[src/rtl/detection_result_serializer.sv]
// detection_result_serializer
// Captures detector results tagged with the current test ID, buffers them in a
// small FIFO and emits each one as a framed byte stream over valid/ready.
// Frame: SYNC, {test_id, 3'b000, attack}, major[31:0] MSB first, minor[31:0] MSB first,
// and an XOR checksum byte when RESULT_SERIALIZER_CKSUM_EN is defined (10 bytes otherwise).
module detection_result_serializer #(
    parameter int unsigned FIFO_DEPTH = 4,
    parameter logic [7:0]  SYNC_BYTE  = 8'hA5
) (
    input  logic                          clk,
    input  logic                          rst_n,
    input  logic                          res_valid,
    input  logic                          res_attack,
    input  logic [31:0]                   res_major,
    input  logic [31:0]                   res_minor,
    input  logic [3:0]                    res_test_id,
    output logic [7:0]                    tx_data,
    output logic                          tx_valid,
    input  logic                          tx_ready,
    input  logic                          clr_stats,
    output logic [$clog2(FIFO_DEPTH):0]   fifo_count,
    output logic                          busy,
    output logic                          overflow,
    output logic [7:0]                    drop_count
);

    localparam int unsigned AW      = $clog2(FIFO_DEPTH);
    localparam int unsigned CW      = AW + 1;
    localparam int unsigned ENTRY_W = 69;
`ifdef RESULT_SERIALIZER_CKSUM_EN
    localparam int unsigned NB      = 11;
`else
    localparam int unsigned NB      = 10;
`endif
    localparam int unsigned FRAME_W = NB * 8;
    localparam logic [3:0]  IDX_LAST = 4'(NB - 1);

    typedef enum logic {StIdle, StSend} state_t;

    // Entry layout: {test_id[3:0], attack, major[31:0], minor[31:0]}
    logic [ENTRY_W-1:0] r_mem [FIFO_DEPTH];
    logic [AW-1:0]      r_wr_ptr;
    logic [AW-1:0]      r_rd_ptr;
    logic [CW-1:0]      r_count;

    state_t             r_state;
    logic [FRAME_W-1:0] r_frame;
    logic [3:0]         r_byte_idx;
    logic               r_tx_valid;
    logic               r_busy;
    logic               r_overflow;
    logic [7:0]         r_drop_count;

    logic [ENTRY_W-1:0] w_head;
    logic [7:0]         w_b1;
    logic [FRAME_W-1:0] w_head_frame;
    logic               w_full;
    logic               w_nonempty;
    logic               w_push;
    logic               w_drop;
    logic               w_last_accept;
    logic               w_pop;

    // Full is judged on the registered count, before any same-cycle pop.
    assign w_full        = (r_count == CW'(FIFO_DEPTH));
    assign w_nonempty    = (r_count != '0);
    assign w_push        = res_valid && !w_full;
    assign w_drop        = res_valid && w_full;
    assign w_last_accept = (r_state == StSend) && r_tx_valid && tx_ready
                           && (r_byte_idx == IDX_LAST);
    assign w_pop         = w_nonempty && ((r_state == StIdle) || w_last_accept);

    assign w_head = r_mem[r_rd_ptr];
    assign w_b1   = {w_head[68:65], 3'b000, w_head[64]};

`ifdef RESULT_SERIALIZER_CKSUM_EN
    logic [7:0] w_cksum;

    // Checksum covers B1..B9: the header byte and both score words.
    always_comb begin
        w_cksum = w_b1;
        for (int k = 0; k < 8; k++) begin
            w_cksum = w_cksum ^ w_head[k*8 +: 8];
        end
    end

    assign w_head_frame = {SYNC_BYTE, w_b1, w_head[63:0], w_cksum};
`else
    assign w_head_frame = {SYNC_BYTE, w_b1, w_head[63:0]};
`endif

    // FIFO storage; contents need no reset since pointers gate every read.
    always_ff @(posedge clk) begin
        if (w_push) begin
            r_mem[r_wr_ptr] <= {res_test_id, res_attack, res_major, res_minor};
        end
    end

    // FIFO pointers and occupancy.
    always_ff @(posedge clk or negedge rst_n) begin
        if (!rst_n) begin
            r_wr_ptr <= '0;
            r_rd_ptr <= '0;
            r_count  <= '0;
        end else begin
            if (w_push) r_wr_ptr <= r_wr_ptr + 1'b1;
            if (w_pop)  r_rd_ptr <= r_rd_ptr + 1'b1;
            case ({w_push, w_pop})
                2'b10:   r_count <= r_count + 1'b1;
                2'b01:   r_count <= r_count - 1'b1;
                default: r_count <= r_count;
            endcase
        end
    end

    // Sticky overflow flag and saturating drop counter; a coincident drop wins over clear.
    always_ff @(posedge clk or negedge rst_n) begin
        if (!rst_n) begin
            r_overflow   <= 1'b0;
            r_drop_count <= 8'd0;
        end else if (clr_stats) begin
            r_overflow   <= w_drop;
            r_drop_count <= w_drop ? 8'd1 : 8'd0;
        end else if (w_drop) begin
            r_overflow <= 1'b1;
            if (r_drop_count != 8'hFF) r_drop_count <= r_drop_count + 8'd1;
        end
    end

    // Frame FSM: load a frame from the FIFO head, shift one byte out per accepted beat.
    always_ff @(posedge clk or negedge rst_n) begin
        if (!rst_n) begin
            r_state    <= StIdle;
            r_frame    <= '0;
            r_byte_idx <= 4'd0;
            r_tx_valid <= 1'b0;
            r_busy     <= 1'b0;
        end else begin
            case (r_state)
                StIdle: begin
                    if (w_nonempty) begin
                        r_frame    <= w_head_frame;
                        r_byte_idx <= 4'd0;
                        r_tx_valid <= 1'b1;
                        r_busy     <= 1'b1;
                        r_state    <= StSend;
                    end
                end
                StSend: begin
                    if (r_tx_valid && tx_ready) begin
                        if (r_byte_idx == IDX_LAST) begin
                            if (w_nonempty) begin
                                // Back-to-back: next frame starts without a bubble.
                                r_frame    <= w_head_frame;
                                r_byte_idx <= 4'd0;
                            end else begin
                                r_tx_valid <= 1'b0;
                                r_busy     <= 1'b0;
                                r_state    <= StIdle;
                            end
                        end else begin
                            r_frame    <= r_frame << 8;
                            r_byte_idx <= r_byte_idx + 4'd1;
                        end
                    end
                end
                default: r_state <= StIdle;
            endcase
        end
    end

    assign tx_data    = r_frame[FRAME_W-1 -: 8];
    assign tx_valid   = r_tx_valid;
    assign busy       = r_busy;
    assign fifo_count = r_count;
    assign overflow   = r_overflow;
    assign drop_count = r_drop_count;

endmodule

[config.mk]
export PLATFORM = ihp-sg13g2
export DESIGN_NAME = detection_result_serializer
export DESIGN_NICKNAME = d
export VERILOG_FILES = /design/src/rtl/detection_result_serializer.sv
export SDC_FILE = /design/constraint.sdc
export NUM_CORES = 1
export LEC_CHECK = 0
export BUFFER_PORTS_ARGS = -buffer_cell sg13g2_buf_2
export CAP_MARGIN = 20
export CORE_MARGIN = 18
export CORE_UTILIZATION = 52
export CTS_BUF_LIST = sg13g2_buf_4
export CTS_CLUSTER_SIZE = 7
export DETAILED_ROUTE_END_ITERATION = 8
export HOLD_SLACK_MARGIN = 0.02
export PLACE_DENSITY_LB_ADDON = 0.1
export SETUP_SLACK_MARGIN = 0.05
export SLEW_MARGIN = 15
export SYNTH_ARGS = -nofsm -noshare
export SYNTH_HDL_FRONTEND = slang
export SYNTH_SLANG_ARGS = --single-unit
[constraint.sdc]
create_clock -name clk -period 1.3 [get_ports clk]
set_input_delay 0.065 -clock clk [delete_from_list [all_inputs] [get_ports clk]]
set_output_delay 0.065 -clock clk [all_outputs]
set_load 0.02 [all_outputs]
==> metrics.txt, run 1 <==
outcome complete, but fails checks; failing checks max-fanout violations; pre-CTS WS -0.0761 ns; Layout Nets 1837; clock skew 0.0205 ns; Die Area 0.0777 mm^2; Clock Pin Slew Worst Setup and Hold Paths 0.05 ns; setup violators final 0; FP Rows 64; fill count 2743; Worst Tran Pin Value 0.270 ns; CTS tree done; remaining global-route overflow 0; part of the cycle the worst path needs 91.1%; RSZ-0062 raised after global routing yes; largest net degree at the start of global routing 17; Power Total 41300 uW; main flop type after synthesis dfrbpq_1; pins over their fanout limit 1; vias 10392; layout cell share with drive strength beyond 1 18.3%; Area growth syn-to-layout 20.5%; TAP cells 0; die width 279 um; worst-skew pair later-pin latency 0.43 ns; Power Density 1120 mW/mm^2; Arr. time, crit path 1.51 ns; initial antenna violation count 0; Worst EP required 1.62 ns; minimum clock period 1.18 ns; Die Y 279 um; Post-Syn Area 0.0307 mm^2; H-tree Lvls 4; Fin Setup TNS 0 ns; Max Slew Vio Count 0; CTS sink count 378; f_max 0.844 GHz; Max Buffers Root-to-Sink 3; CP Capture Type flop; io pins 96; vias per cell 5.76; worst setup margin 0.115 ns; initial core utilization 52.3%; DRC 0; average size of a mapped cell 26.6 um^2; Max-cap violations 0; Synth Register Bits 378; DR WL Metal4 842 um; ANT nets after route 0; post-synth top area share 60.4%; PortBufs 95; crit path kind flop to flop; P_leak 1.62 uW; Max FO, Critical Path 6; Yosys top cell by area dfrbpq_1; final WL 52.4 mm; core outline area 0.0586 mm^2; first-pass GRT wire length 80.7 mm; Cell variety after synth 35; routability cong. 0.477; sequential-to-total area share from yosys stat 60.4%; max_slew headroom 89.2%; worst vdd ir 24.2 mV; largest cells by area after synthesis dfrbpq_1 (60%), mux2_1 (16%), mux4_1 (8.6%); Ant. Diodes 0; mean routed wirelength per cell 29.1 um; Root Driver buf_4; Metal2 WL 28.2 mm; worst min path class primary input to flop; Critical Path Source Type flop; Global Route Usage Sum 8.85%; vias in the first global route 11545; Metal3 WL 23.3 mm; Num CTS Buffers 84; drt pass-1 iters 4; post-DP HPWL 38.9 mm; Synth Warn # 1; Fin. Hold Viols 0; Starting DRT DRC Count 501; Mapped Cells 1153
-- cells in the mapped netlist, drive strengths merged (2+ instances only) --
library cell,number
mux2,277
nor4,2
dfrbpq,378
nand2b,3
mux4,69
nand2,72
a21oi,5
nand4,4
xor2,3
nor2,11
buf,98
inv,33
or2,3
xnor2,9
o21ai,70
a22oi,82
nor3,11
nand3,10
and2,7
a21o,2
-- logic make-up after synthesis --
group,synth area share [%]
DFF,60.4
muxes,25.0
AOI/OAI and AO/OA,5.24
buffers and inverters,5.28
and+or+nand+nor,3.46
xor gates and xnor gates,0.568
other,0.0237
-- worst max-delay path, stage by stage, from the launching register on --
cell and delay (ns):
dfrbpq_2 0.21, nor2_2 0.06, a21oi_2 0.12, inv_1 0.06, nor3_2 0.12, buf_8 0.12
buf_8 0.09, buf_2 0.11, mux2_1 0.18
-- per-stage QoR --
stage,cell area [um^2],instances,hold slack [ns],util [%]
floorplan,32700,1428,0.162,-
global placement,33900,1598,0.226,57.9
detailed placement,33900,1600,0.235,57.9
global route,36900,1803,0.0943,63.0
finish,36900,1803,0.159,63.0
CTS,36800,1801,0.131,62.7
-- power breakdown --
| group | total (uW) | internal [uW] | switching, uW |
|---|---|---|---|
| combinational | 11000 | 6720 | 4280 |
| sequential | 24700 | 22900 | 1800 |
| clock | 5640 | 2810 | 2840 |
-- routing by layer --
layer	GRT usage, %	part of all wire (%)	vias to the layer above
Metal4	0.100	1.6	0
Metal3	14.4	45	109
Metal2	21.6	54	4715
Metal5	0	0	-
Metal1	-	-	5568
-- path summary, 6_finish.rpt --
check / from / to / slack [ns] / cells past startpoint
worst min register to register: r_frame[69] / r_frame[77] / 0.28 / 2
min in group asynchronous: rst_n / drop_count[3] / 0.23 / 2
worst max register to register: fifo_count[0] / r_mem[0][32] / 0.12 / 8
max in group asynchronous: rst_n / r_frame[41] / 0.44 / 5
worst max-delay path: fifo_count[0] / r_mem[0][32] / 0.12 / 8
worst min-delay path: clr_stats / drop_count[7] / 0.16 / 3
-- state kept, by name (all words and copies together), names as in the netlist --
register    flops
drop_count      8
fifo_count      3
r_rd_ptr        2
r_wr_ptr        2
overflow        1
r_state         1
busy            1
r_byte_idx      4
r_frame        80
r_mem         276
-- placed cells by master, fill, tap and decap left out, types with 2 or more instances in the layout --
| cell type | count |
|---|---|
| a21oi_1 | 3 |
| dfrbpq_2 | 5 |
| a21oi_2 | 2 |
| xor2_1 | 3 |
| nor3_2 | 3 |
| nand2b_1 | 3 |
| mux2_2 | 9 |
| dlygate4sd3_1 | 73 |
| nor3_1 | 8 |
| nand2_1 | 70 |
| a22oi_1 | 82 |
| dfrbpq_1 | 373 |
| inv_1 | 56 |
| nand3_1 | 10 |
| buf_1 | 77 |
| mux4_1 | 69 |
| a21o_1 | 2 |
| inv_2 | 5 |
| nor2_1 | 7 |
| nand4_1 | 4 |
| buf_8 | 29 |
| tiehi | 276 |
| buf_2 | 139 |
| and2_1 | 6 |
| mux2_1 | 268 |
| buf_4 | 126 |
| nand2_2 | 2 |
| nor2_2 | 4 |
| or2_2 | 3 |
| xnor2_1 | 9 |
| o21ai_1 | 70 |
-- layout make-up --
class | instances | area [um^2] | area share [%]
clock buffer | 97 | 1410 | 3.81
clock inverter | 29 | 172 | 0.467
inverter | 33 | 180 | 0.486
multi-input combinational | 643 | 10500 | 28.5
sequential | 378 | 18500 | 50.2
tie | 276 | 2000 | 5.42
timing repair buffer | 347 | 4120 | 11.1
-- what timing repair did --
item / CTS / global route
hold buffers: 73 / 0
hold endpoints to repair: 294 / 0
gates resized for setup: 11 / 39
setup buffers: 2 / 2
gates cloned: 0 / 0
pin swaps: 2 / 7
endpoints found under the setup margin: 109 / 231
(Power assumes the default switching activity.)
==> run 2, diff against run 1 <==
==> constraint.sdc (replaced) <==
create_clock -name clk -period 1.3 [get_ports clk]
set_input_delay 0.26 -clock clk [delete_from_list [all_inputs] [get_ports clk]]
set_output_delay 0.26 -clock clk [all_outputs]
set_load 0.02 [all_outputs]
==> run 2 against run 1 <==
  * The run still ends with max-fanout violations unresolved
  * Fmax decreased by 3.7%
  * Core utilization is essentially flat
  * Combinational power is essentially flat
  * Clock skew is essentially flat
  * Critical path depth decreased by 1
  * Non-clock buffer count grew 5
  * Register-to-register slack lost 0.05 ns
  * Setup slack worse by 0.046 ns
  * Largest power group unchanged
  * Highest routed layer unchanged
==> metrics.txt, run 2 (synthesized netlist as in run 1, its figures left out) <==
most flop-heavy register r_mem; vias in the first global route 11346; worst min path class primary input to flop; Root Driver buf_4; crit path kind flop to flop; setup violators final 0; PortBufs 95; Die Y 279 um; worst-skew pair later-pin latency 0.43 ns; Fin. Hold Viols 0; remaining global-route overflow 0; fill count 2743; initial core utilization 52.3%; max reg flops 276; Crit-path slowest cell dfrbpq_2; vias per cell 5.83; FP Rows 64; first-pass GRT wire length 80.2 mm; Max-cap violations 0; Starting DRT DRC Count 412; Clock Pin Slew Worst Setup and Hold Paths 0.05 ns; Max Slew Vio Count 0; Die Area 0.0777 mm^2; routability cong. 0.471; part of the cycle the worst path needs 94.7%; Arr. time, crit path 1.53 ns; Area growth syn-to-layout 20.5%; Global Route Usage Sum 8.81%; drt pass-1 iters 4; die width 279 um; core outline area 0.0586 mm^2; minimum clock period 1.23 ns; Layout Nets 1839; mean routed wirelength per cell 29.6 um; Max FO, Critical Path 8; worst vdd ir 10.2 mV; leading cell type in the layout, fill and taps excluded dfrbpq_1; Worst EP required 1.60 ns; TAP cells 0; Worst Tran Pin Value 0.265 ns; CP Capture Type flop; cells along the critical path nor2_2 -> a21oi_2 -> nand2_2 -> or2_1 -> buf_4 -> buf_1 -> mux2_1; CTS tree done; failing checks max-fanout violations; P_leak 1.62 uW; clock skew 0.0205 ns; DRC 0; Fin Setup TNS 0 ns; post-DP HPWL 39.4 mm; CTS sink count 378; most frequent cells in the layout dfrbpq_1 (373), tiehi (276), mux2_1 (268), buf_2 (145), buf_4 (110); ANT nets after route 0; f_max 0.813 GHz; DR WL Metal4 586 um; Metal3 WL 23.9 mm; outcome complete, but fails checks; Ant. Diodes 0; final WL 52.9 mm; largest net degree at the start of global routing 17; Num CTS Buffers 81; Critical Path Source Type flop; io pins 96; worst hold slack 0.0563 ns; initial antenna violation count 0; RSZ-0062 raised after global routing yes; max_slew headroom 89.4%; Power Density 1110 mW/mm^2; Worst path max stage delay 0.20 ns; Metal2 WL 28.4 mm; layout cell share with drive strength beyond 1 18.7%; vias 10397; Max Buffers Root-to-Sink 3; H-tree Lvls 4; pins over their fanout limit 1
-- run 2: worst max-delay path, delay by kind of cell (launching register included) --
family	cells	cell delay (ns)
buf+inv	2	0.30
mux	1	0.19
simple gates	3	0.27
compound gates	1	0.14
flops	1	0.20
-- run 2: cell type report --
class | count | area (um^2) | area share, %
Timing Repair Buffer | 352 | 4400 | 11.9
Clock buffer | 81 | 1180 | 3.18
Inverter | 33 | 181 | 0.491
Multi-Input combinational cell | 643 | 10500 | 28.5
Tie cell | 276 | 2000 | 5.42
Clock inverter | 21 | 123 | 0.334
Sequential cell | 378 | 18500 | 50.2
-- run 2: timing repair --
action                                 4_1_cts  5_1_grt
setup endpoints to repair                   11      252
endpoints found under the hold margin        5      208
setup buffers                                0       12
resized for setup                            5       54
hold buffers                                 2       62
pin swaps                                    0       11
-- run 2: report_power, final --
| group | total, uW | internal (uW) | switching (uW) |
|---|---|---|---|
| sequential | 24700 | 22900 | 1830 |
| clock | 5100 | 2340 | 2750 |
| combinational | 11200 | 6940 | 4260 |
| total | 41000 | 32200 | 8840 |
-- run 2: path summary, 6_finish.rpt --
kind | from | endpoint | slack [ns] | depth (start not counted)
worst min-delay path | res_minor[14] | r_mem[0][14] | 0.06 | 2
worst max-delay path | fifo_count[0] | r_mem[1][34] | 0.07 | 7
min in group asynchronous | rst_n | r_frame[38] | 0.13 | 1
worst min register to register | r_frame[21] | r_frame[21] | 0.29 | 2
worst max register to register | fifo_count[0] | r_mem[1][34] | 0.07 | 7
max in group asynchronous | rst_n | r_state | 0.75 | 3
-- run 2: through the flow --
stage	setup WS, ns	cells	util (%)	power, uW	instance area [um^2]
finish	0.0694	1784	63.0	41000	36900
global route	0.000807	1784	63.0	42800	36900
CTS	0.0442	1710	60.5	40700	35500
detailed placement	-0.0353	1606	58.2	35700	34100
global placement	-0.0214	1606	58.2	35500	34100
floorplan	0.107	1428	-	32700	32700
-- run 2: layer usage --
layer   vias up  global-route usage [%]  share of wire [%]
Metal5        -                       0                  0
Metal4        0                  0.0557                1.1
Metal3      102                    14.6                 45
Metal2     4733                    21.2                 54
Metal1     5562                       -                  -
